<file path="config.mk">
export PLATFORM = asap7
export DESIGN_NAME = timer_array
export DESIGN_NICKNAME = d
export VERILOG_FILES = /design/src/rtl/timer_array_pkg.sv /design/src/rtl/timer_array_channel.sv /design/src/rtl/timer_array.sv
export SDC_FILE = /design/constraint.sdc
export NUM_CORES = 1
export LEC_CHECK = 0
export ABC_AREA = 1
export BUFFER_PORTS_ARGS = -buffer_cell BUFx2_ASAP7_75t_R
export CORE_ASPECT_RATIO = 2
export CORE_UTILIZATION = 51
export CORNER = BC
export CTS_BUF_LIST = BUFx4_ASAP7_75t_R BUFx8_ASAP7_75t_R
export DETAILED_ROUTE_END_ITERATION = 16
export PLACE_DENSITY = 0.78
export SKIP_CTS_REPAIR_TIMING = 1
export SYNTH_ARGS = -nofsm -noshare
export SYNTH_HDL_FRONTEND = slang
export SYNTH_SLANG_ARGS = --single-unit
</file>
<file path="constraint.sdc">
# times in ps, capacitances in fF
create_clock -name CLK -period 623 [get_ports CLK]
set_input_delay 93.45 -clock CLK [delete_from_list [all_inputs] [get_ports CLK]]
set_output_delay 93.45 -clock CLK [all_outputs]
set_load 0.5 [all_outputs]
</file>
<file path="src/rtl/timer_array_pkg.sv">
// rtl/timer_array_pkg.sv - shared channel state encodings for timer_array
package timer_array_pkg;

  localparam int TIMR_STATE_W = 2;

  localparam logic [TIMR_STATE_W-1:0] TIMR_IDLE_S  = 2'd0;
  localparam logic [TIMR_STATE_W-1:0] TIMR_COUNT_S = 2'd1;

endpackage

</file>
<file path="src/rtl/timer_array_channel.sv">
// rtl/timer_array_channel.sv - one timer channel: FSM, counter, latched limit and mode
module timer_channel
  import timer_array_pkg::*;
#(
  parameter int WIDTH = 21
) (
  input  logic             clk,
  input  logic             rst,
  input  logic             clr,
  input  logic             tick,
  input  logic             start,
  input  logic             stop,
  input  logic             periodic,
  input  logic [WIDTH-1:0] limit,
  output logic             pulse,
  output logic             busy
);

  logic [TIMR_STATE_W-1:0] state;
  logic [WIDTH-1:0]        cnt;
  logic [WIDTH-1:0]        lim_q;
  logic                    per_q;

  // Priority within a cycle: clr > stop > start > terminal count.
  always_ff @(posedge clk or posedge rst) begin
    if (rst) begin
      state <= TIMR_IDLE_S;
      cnt   <= '0;
      lim_q <= '0;
      per_q <= 1'b0;
      pulse <= 1'b0;
    end else if (clr) begin
      state <= TIMR_IDLE_S;
      cnt   <= '0;
      lim_q <= '0;
      per_q <= 1'b0;
      pulse <= 1'b0;
    end else begin
      pulse <= 1'b0;
      case (state)
        TIMR_IDLE_S: begin
          if (start && !stop) begin
            lim_q <= limit;
            per_q <= periodic;
            cnt   <= '0;
            state <= TIMR_COUNT_S;
          end
        end
        TIMR_COUNT_S: begin
          if (stop) begin
            cnt   <= '0;
            state <= TIMR_IDLE_S;
          end else if (start) begin
            lim_q <= limit;
            per_q <= periodic;
            cnt   <= '0;
          end else if (tick) begin
            if (cnt == lim_q) begin
              pulse <= 1'b1;
              cnt   <= '0;
              if (!per_q) state <= TIMR_IDLE_S;
            end else begin
              cnt <= cnt + WIDTH'(1);
            end
          end
        end
        default: begin
          cnt   <= '0;
          state <= TIMR_IDLE_S;
        end
      endcase
    end
  end

  assign busy = (state == TIMR_COUNT_S);

endmodule

</file>
<file path="src/rtl/timer_array.sv">
// rtl/timer_array.sv - multi-channel interval timer sharing one free-running prescaler
module timer_array
  import timer_array_pkg::*;
#(
  parameter int NUM_CH     = 4,
  parameter int WIDTH      = 21,
  parameter int PRESCALE_W = 8
) (
  input  logic                    CLK,
  input  logic                    RST,
  input  logic                    CLR,
  input  logic [PRESCALE_W-1:0]   PRESCALE,
  input  logic [NUM_CH-1:0]       START,
  input  logic [NUM_CH-1:0]       STOP,
  input  logic [NUM_CH-1:0]       PERIODIC,
  input  logic [NUM_CH*WIDTH-1:0] LIMIT,
  output logic [NUM_CH-1:0]       PULSE,
  output logic [NUM_CH-1:0]       BUSY
);

  logic [PRESCALE_W-1:0] pcnt;
  logic                  tick;

  // >= rather than == so lowering PRESCALE mid-run never forces a wrap.
  assign tick = (pcnt >= PRESCALE);

  always_ff @(posedge CLK or posedge RST) begin
    if (RST) begin
      pcnt <= '0;
    end else if (CLR || tick) begin
      pcnt <= '0;
    end else begin
      pcnt <= pcnt + PRESCALE_W'(1);
    end
  end

  for (genvar i = 0; i < NUM_CH; i++) begin : g_ch
    timer_channel #(.WIDTH(WIDTH)) u_ch (
      .clk      (CLK),
      .rst      (RST),
      .clr      (CLR),
      .tick     (tick),
      .start    (START[i]),
      .stop     (STOP[i]),
      .periodic (PERIODIC[i]),
      .limit    (LIMIT[i*WIDTH +: WIDTH]),
      .pulse    (PULSE[i]),
      .busy     (BUSY[i])
    );
  end

endmodule
</file>
==> impl_metrics.yaml, run 1 <==
yosys:
  syn_inst: 1239
  ys_top_cells_by_count: "INVx1 (213), DFFASRHQNx1 (188), NAND2x1 (181)"
  synthFlopType: "DFFASRHQNx1"
  avgSynthCellArea_um2: 0.1422
  ys_seq_area_share_pct: 40.45
  async_flop_share_pct: 100.0
  ys_types: 34
  yosysMostFrequentCell: "INVx1"
  synth_top_area_share_pct: 40.45
  synth_top_area_cell: "DFFASRHQNx1"
  mappedNetlistArea_um2: 176.2
  yosysWarnings: 1
  synthTopCellsByArea: "DFFASRHQNx1 (40%), NAND2x1 (9.0%), XOR2x2 (7.3%)"
  synth-seq-cells: 188
drt:
  vias: 10886
  firstDrtPassIters: 4
  detail-route-antenna-nets: 0
  drt_wl_total_mm: 2.965
  dr_wl_m3_mm: 1.563
  drtIter0Drc: 185
  m4_length_um: 278
  wirelength_m2_mm: 1.055
  drt-vias-per-instance: 6.314
  drc_errors: 0
  routedWlPerCell_um: 1.720
sta:
  setup_tns_ps: 0
  period_share_pct: 54.63
  setup_viol: 0
  setup_ws_ps: 282.7
  fin_hold_ws_ps: 47.12
  worst_clock_skew_ps: 8.536
  slew_violations: 0
  post-route-min-period_ps: 340.3
  finalHoldViolations: 0
  relSlewSlack_pct: 21.66
  worst_slew_pin_slew_ps: 250.7
  timing.fmax_mhz: 2938
  rsz0062_at_grt: "false"
critical_path:
  max_stage_delay_ps: 104
  cp-endpoint: "g_ch[1].u_ch.cnt[3]"
  crit_path_start: "PRESCALE[5]"
  critPathLaunchType: "primary input"
  critPathMaxFanout: 26
  worstPathRequired_ps: 659
  cp.arrival_ps: 377
  worst-r2r-cell-count: 9
  worst_path_most_repeated_cell: "AOI21x1"
  r2r_start: "pcnt[5]"
  crit_slowest_cell: "OAI21x1"
  regToRegSetupSlack_ps: 284
  cp-end-kind: "register"
  critical_path_class: "primary input to register"
  cp_cell_sequence: "BUFx2, XOR2x1, AOI21x1, INVx2, AOI21x1, OAI21x1, OAI21x1, BUFx3, AOI21x1, NOR2x1"
  reg2reg_to: "g_ch[1].u_ch.cnt[3]"
final_layout:
  nNetsFinal: 1625
  antenna_cells: 0
  regArea_um2: 71.27
  drive_gt1_share_pct: 23.46
  multi_input_area_um2: 90.66
  fillers: 1702
  final_cells: 1724
  syn_to_final_growth_pct: 13.38
die:
  core_area_um2: 342.3
  die_x_um: 15.14
  die_h_um: 28.28
  fp-row-count: 97
  num_io_pins: 115
  start_util_pct: 51.48
  dieArea_um2: 428.3
global_routing:
  use_m3_pct: 18.96
  grt_util_m4_pct: 2.631
  grt-busiest-layer: "M2"
  grt_pass1_wl_mm: 4.937
  track_usage_pct: 8.813
  grt.overflow.total: 0
  grt_pass1_vias: 10498
  grt_max_degree: 79
  m2_usage_pct: 19.03
placement:
  post-place-ws_ps: 233.0
  gp_congestion: 0.5527
  port_buffers: 114
  hpwl_mm: 2.279
  dp_cells: 1693
power:
  power_density_nw_per_um2: 3681
  total_power_w: 0.0007353
  p_leak_nw: 96.11
  vdd_drop_max_mv: 2.414
clock_tree:
  clk_pin_slew_ps: 16
  htree_levels: 4
  cts_sinks: 188
  worstSkewPairLatency_ps: 55
  root_buffer: "BUFx8"
  cts_tree: "done"
  clockBufferDepth: 2
  numCtsBuffers: 17
job:
  drv_cap: 0
hold_path:
  hold_path_class: "register to register"
outcome:
  status: "finished clean"
## state kept, by name, indices dropped and copies added, names as in the netlist
name,count
g_ch.u_ch.lim_q,84
g_ch.u_ch.per_q,4
g_ch.u_ch.state,4
g_ch.u_ch.cnt,84
g_ch.u_ch.pulse,4
pcnt,8
## per-layer routing
metal | part of all wire, % | up-vias
M1 | - | 4237
M2 | 36 | 6108
M3 | 53 | 493
M4 | 9.4 | 48
M5 | 2.3 | 0
M6 | 0 | 0
M7 | 0 | -
## placed cells by master (no fill, tap or decap), types with 8 or more instances in the layout
cell type	instances
AND3x1	40
BUFx8	18
XNOR2x2	62
BUFx2	114
INVx1	212
NAND2x2	24
INVx2	8
NAND3x1	21
DFFASRHQNx1	188
XOR2x2	80
NAND2x1	181
AND2x2	21
AO22x1	88
OAI21x1	87
NOR2x1	95
AOI21x1	51
TIEHIx1	188
## power by group
group / leakage, nW / total, W / switching, W / internal, W
Combinational: 73.5 / 0.000134 / 0.0000824 / 0.0000520
Clock: 3.52 / 0.000313 / 0.000171 / 0.000143
Sequential: 19.1 / 0.000288 / 0.00000975 / 0.000278
## critical path: cells and delay by family
kind,cells,cell delay (ps)
AOI/OAI and AO/OA,5,178
xor gates and xnor gates,1,21
buffers and inverters,3,65
and+or+nand+nor,1,8
## through the flow
stage | area [um2] | utilization, %
after CTS | 199.8 | 58.37
after global routing | 199.8 | 58.37
after detailed placement | 195.3 | 57.07
final | 199.8 | 58.37
after global placement | 194.4 | 56.79
after floorplan | 184.4 | -
## logic make-up (layout without fill, tap and decap cells)
logic type | after synthesis | after routing | share of synthesized area, %
AND/OR/NAND/NOR | 403 | 403 | 22.08
other | 1 | 188 | 0.02483
flip-flops | 188 | 188 | 40.45
buffers and inverters | 268 | 372 | 8.069
AO/OA/AOI/OAI | 235 | 235 | 16.25
XOR/XNOR | 144 | 144 | 13.12
## layout make-up
type	instances	area share [%]
tap	194	2.832
tie	188	4.116
clock inverter	13	0.6496
multi-input combinational	782	45.38
inverter	217	4.803
timing repair buffer	124	4.963
clock buffer	18	1.577
sequential	188	35.68
## how the worst min path moves through the flow
stage                          startpoint               endpoint  slack [ps]  cells past startpoint
floorplan           g_ch[0].u_ch.state[0]  g_ch[0].u_ch.state[0]          44                      2
global placement    g_ch[0].u_ch.state[0]  g_ch[0].u_ch.state[0]          47                      2
detailed placement     g_ch[2].u_ch.per_q     g_ch[2].u_ch.per_q          47                      2
CTS                    g_ch[2].u_ch.per_q     g_ch[2].u_ch.per_q          48                      2
global route                     LIMIT[2]  g_ch[0].u_ch.lim_q[2]          46                      2
finish                 g_ch[2].u_ch.per_q     g_ch[2].u_ch.per_q          47                      2
(Power assumes the default switching activity.)
==> run 2, diff against run 1 <==
- ABC_AREA: 1 -> 0
- PLACE_DENSITY: 0.78 -> 0.81
- clock period: 623 -> 270 ps (I/O delays scaled with it)
==> impl_metrics.yaml, run 2 <==
drt:
  wirelength_m2_um: 889
  vias: 9965
  dr_wl_m3_mm: 1.651
  routedWlPerCell_um: 2.001
  firstDrtPassIters: 4
  m4_length_um: 297
  drt_wl_total_mm: 2.913
  detail-route-antenna-nets: 0
  drt-vias-per-instance: 6.844
  drtIter0Drc: 279
  highest_layer: "M5"
  drc_errors: 0
placement:
  gp_congestion: 0.5493
  post-place-ws_ps: -10.52
  port_buffers: 114
  hpwl_mm: 2.249
critical_path:
  cp.arrival_ps: 320
  critPathMaxFanout: 4
  crit_slowest_cell: "DFFASRHQNx1"
  critPathLaunchType: "register"
  cp_cell_sequence: "OR5x1, OR5x1, OR5x1, OR5x1, OR3x1, XOR2x2, AND2x2"
  max_stage_delay_ps: 44
  critical_path_class: "register to register"
  worst_path_most_repeated_cell: "OR5x1"
  cp-end-kind: "register"
  worstPathRequired_ps: 306
die:
  core_area_um2: 272.1
  num_io_pins: 115
  fp-row-count: 86
  die_h_um: 25.56
  dieArea_um2: 352.2
  die_x_um: 13.78
  start_util_pct: 52.01
power:
  p_leak_nw: 84.49
  power_density_nw_per_um2: 10030
  vdd_drop_max_mv: 4.816
  total_power_w: 0.001742
sta:
  worst_slew_pin_slew_ps: 144.0
  fin_hold_ws_ps: 2.511
  period_share_pct: 105.3
  relSlewSlack_pct: 55.01
  timing.fmax_mhz: 3518
  setup_ws_ps: -14.27
  finalHoldViolations: 0
  worst_clock_skew_ps: 4.608
  setup_viol: 4
  slew_violations: 0
  post-route-min-period_ps: 284.3
  rsz0062_at_grt: "true"
global_routing:
  grt_pass1_wl_mm: 4.583
  track_usage_pct: 10.09
  grt.overflow.total: 0
  grt_max_degree: 61
  grt_pass1_vias: 9427
clock_tree:
  root_buffer: "BUFx8"
  clockBufferDepth: 2
  worstSkewPairLatency_ps: 51
  numCtsBuffers: 17
  cts_sinks: 188
  cts_tree: "done"
  clk_pin_slew_ps: 16
  htree_levels: 4
job:
  drv_cap: 0
yosys:
  yosysMostFrequentCell: "DFFASRHQNx1"
  synth_top_area_cell: "DFFASRHQNx1"
  async_flop_share_pct: 100.0
  ys_top_cells_by_count: "DFFASRHQNx1 (188), INVx1 (125), XOR2x2 (81)"
  avgSynthCellArea_um2: 0.1585
  synthTopCellsByArea: "DFFASRHQNx1 (50%), XOR2x2 (9.2%), AO32x1 (5.4%)"
  synthFlopType: "DFFASRHQNx1"
  synth-seq-cells: 188
  syn_inst: 893
  mappedNetlistArea_um2: 141.5
  ys_seq_area_share_pct: 50.36
  yosysWarnings: 1
  ys_types: 29
  synth_top_area_share_pct: 50.36
final_layout:
  fillers: 1335
  final_cell_mix: "DFFASRHQNx1 (188), TIEHIx1 (188), BUFx2 (133)"
  fin_util_pct: 63.82
  reg_top3: "g_ch.u_ch.cnt (84), g_ch.u_ch.lim_q (84), pcnt (8)"
  antenna_cells: 0
  nNetsFinal: 1378
  syn_to_final_growth_pct: 22.71
  drive_gt1_share_pct: 34.74
hold_path:
  hold_path_class: "primary input to register"
outcome:
  violations: "negative setup slack"
  status: "complete, but fails checks"
==> run 2: cell types whose count changed in the layout (fill, tap and decap cells not counted), sizes merged, moves of 26 or more <==
cell | previous run | this run
NAND2 | 205 | 17
OR4 | 1 | 43
AOI21 | 51 | 4
OA211 | 0 | 26
OR3 | 0 | 43
OAI21 | 87 | 47
NOR2 | 97 | 6
AO32 | 0 | 66
INV | 229 | 137
AO22 | 88 | 29
BUF | 142 | 245
XNOR2 | 63 | 12
==> run 2: worst max-delay path: cells and delay by family (launching register included) <==
kind,cells,cell delay (ps)
and+or+nand+nor,6,199
xor gates and xnor gates,1,26
DFF,1,43
==> run 2: logic make-up after synthesis <==
family                     Yosys count  synth area share (%)
AOI/OAI and AO/OA                  203                 17.19
xor gates and xnor gates            93                 10.54
adders and majority gates            2                0.1854
buffers and inverters              178                 6.593
DFF                                188                 50.36
other                                1               0.03091
and+or+nand+nor                    228                 15.10
==> run 2: path summary, 6_finish.rpt <==
path	from	to	slack, ps	cells past startpoint
max in group asynchronous	RST	g_ch[2].u_ch.cnt[9]	172	3
setup reg to reg	g_ch[1].u_ch.cnt[2]	g_ch[1].u_ch.cnt[17]	-14	7
hold / removal	LIMIT[79]	g_ch[3].u_ch.lim_q[16]	3	2
hold reg to reg	g_ch[2].u_ch.per_q	g_ch[2].u_ch.per_q	47	2
min in group asynchronous	RST	g_ch[0].u_ch.lim_q[1]	3	2
setup / recovery	g_ch[1].u_ch.cnt[2]	g_ch[1].u_ch.cnt[17]	-14	7
==> run 2: per-stage QoR <==
stage                     instance area (um2)  std cells  TNS (ps)
after CTS                               171.5       1430    -22.63
after global placement                  167.1       1398    -8.859
after detailed placement                167.1       1398    -13.45
after global routing                    173.7       1456    -39.23
final                                   173.7       1456    -27.08
after floorplan                         149.7       1080    -42.90
==> run 2: area by class of cell <==
type / instances / area (um2) / share of cell area [%]
clock buffers: 20 / 3.426 / 1.973
clock inverters: 12 / 1.064 / 0.6129
inverters: 125 / 5.511 / 3.174
multi-input cells: 526 / 60.94 / 35.09
flip-flops and latches: 188 / 71.27 / 41.04
well taps: 172 / 5.016 / 2.888
tie cells: 188 / 8.223 / 4.735
repair buffers: 225 / 18.21 / 10.49
==> run 2: routing by layer <==
layer | global-route usage [%] | up-vias
M7 | 0 | -
M6 | 0 | 0
M5 | 2.691 | 0
M4 | 3.565 | 57
M3 | 23.31 | 619
M2 | 19.26 | 5548
M1 | - | 3741
==> run 2: power breakdown <==
part           total, W  switching [W]  internal [W]
sequential     0.000675      0.0000228      0.000653
combinational  0.000321       0.000167      0.000154
clock          0.000746       0.000392      0.000354
==> run 3, diff against run 2 <==
- MAX_ROUTING_LAYER: not set -> M5
==> impl_metrics.yaml, run 3 (same netlist as run 2, synthesis figures left out) <==
critical_path:
  r2r_start: "g_ch[1].u_ch.cnt[2]"
  worst_path_most_repeated_cell: "OR5x1"
  cp-end-kind: "register"
  max_stage_delay_ps: 43
  critPathLaunchType: "register"
  cp_top_family: "simple AND/OR/NAND/NOR gates"
  crit_buf_inv: 0
  crit_slowest_cell: "DFFASRHQNx1"
  critical_path_class: "register to register"
  worstPathRequired_ps: 306
  cp_cell_sequence: "OR5x1, OR5x1, OR5x1, OR5x1, OR3x1, XOR2x2, AND2x2"
  worstSetupPathDepth: 7
  crit_path_start: "g_ch[1].u_ch.cnt[2]"
  critPathMaxFanout: 4
  cp.arrival_ps: 317
  worst-r2r-cell-count: 7
final_layout:
  drive_gt1_share_pct: 34.20
  reg_top3: "g_ch.u_ch.cnt (84), g_ch.u_ch.lim_q (84), pcnt (8)"
  fillers: 1314
  antenna_cells: 0
  final_cell_mix: "DFFASRHQNx1 (188), TIEHIx1 (188), BUFx2 (128)"
  final_cells: 1447
  nNetsFinal: 1370
  final_area_um2: 172.9
  fin_util_pct: 63.53
  syn_to_final_growth_pct: 22.14
sta:
  timing.fmax_mhz: 3555
  finalHoldViolations: 0
  rsz0062_at_grt: "true"
  setup_viol: 2
  worst_clock_skew_ps: 4.520
  setup_ws_ps: -11.31
  period_share_pct: 104.2
  slew_violations: 0
  relSlewSlack_pct: 60.59
  post-route-min-period_ps: 281.3
  worst_slew_pin_slew_ps: 126.1
drt:
  routedWlPerCell_um: 2.031
  firstDrtPassIters: 4
  drt_wl_total_mm: 2.939
  drt-vias-per-instance: 6.876
  drc_errors: 0
  vias: 9950
  wirelength_m2_um: 955
  m4_length_um: 245
  dr_wl_m3_mm: 1.652
  drtIter0Drc: 304
  detail-route-antenna-nets: 0
clock_tree:
  clockBufferDepth: 2
  cts_sinks: 188
  root_buffer: "BUFx8"
  numCtsBuffers: 17
  htree_levels: 4
  cts_tree: "done"
  worstSkewPairLatency_ps: 51
  clk_pin_slew_ps: 14
die:
  dieArea_um2: 352.2
  fp-row-count: 86
  start_util_pct: 52.01
  die_h_um: 25.56
  num_io_pins: 115
  core_area_um2: 272.1
  die_x_um: 13.78
hold_path:
  worstHoldStart: "LIMIT[21]"
  hold_path_class: "primary input to register"
  whs_path_depth: 2
global_routing:
  grt.overflow.total: 0
  grt_pass1_wl_mm: 4.598
  grt_pass1_vias: 9444
  grt_max_degree: 54
  track_usage_pct: 13.22
power:
  vdd_drop_max_mv: 3.747
  p_leak_nw: 83.80
  power_density_nw_per_um2: 9968
placement:
  hpwl_mm: 2.277
  port_buffers: 114
  post-place-ws_ps: -11.38
  dp_cells: 1395
  gp_congestion: 0.6021
  place_area_um2: 166.8
outcome:
  status: "complete, but fails checks"
  violations: "negative setup slack"
job:
  drv_cap: 0
-- run 3: cell count changes in the layout (fill, tap and decap cells not counted) --
cell	before	now
INVx4	2	1
INVx3	2	3
INVx5	7	1
OR3x2	3	2
BUFx4	1	5
INVx2	2	3
OR3x1	40	41
BUFx2	133	128
BUFx3	84	81
-- run 3: final timing paths --
kind	endpoint	slack [ps]
setup / recovery	g_ch[1].u_ch.cnt[17]	-11
hold / removal	g_ch[1].u_ch.lim_q[0]	2
setup reg to reg	g_ch[1].u_ch.cnt[17]	-11
hold reg to reg	g_ch[2].u_ch.per_q	47
max in group asynchronous	g_ch[3].u_ch.cnt[20]	186
min in group asynchronous	g_ch[0].u_ch.pulse	5
-- run 3: area by class of cell --
class,count,area [um2],share of cell area [%]
Clock buffer,24,3.835,2.218
Clock inverter,7,0.4957,0.2868
Inverter,125,5.511,3.188
Multi-Input combinational cell,526,60.93,35.25
Sequential cell,188,71.27,41.23
Tap cell,172,5.016,2.901
Tie cell,188,8.223,4.757
Timing Repair Buffer,217,17.58,10.17
-- run 3: layer usage --
| layer | GRT usage, % | part of all wire [%] | up-vias |
|---|---|---|---|
| M1 | - | - | 3724 |
| M2 | 19.87 | 32 | 5613 |
| M3 | 23.35 | 56 | 546 |
| M4 | 2.973 | 8.3 | 67 |
| M5 | 2.819 | 2.9 | 0 |
| M6 | - | 0 | 0 |
| M7 | - | 0 | - |
-- run 3: report_power, final --
group / switching, W / internal (W) / leakage (nW)
logic: 0.000165 / 0.000152 / 61.1
registers: 0.0000234 / 0.000653 / 19.1
clock network: 0.000357 / 0.000372 / 3.60
-- run 3: stage by stage --
step	hold slack (ps)	total power (W)	TNS, ps
floorplan	42.45	0.0009163	-42.90
global placement	45.82	0.0009946	-9.363
detailed placement	46.36	0.0009973	-18.39
CTS	-0.4965	0.001717	-49.11
global route	0.1533	0.001766	-24.95
finish	2.212	0.001723	-15.32
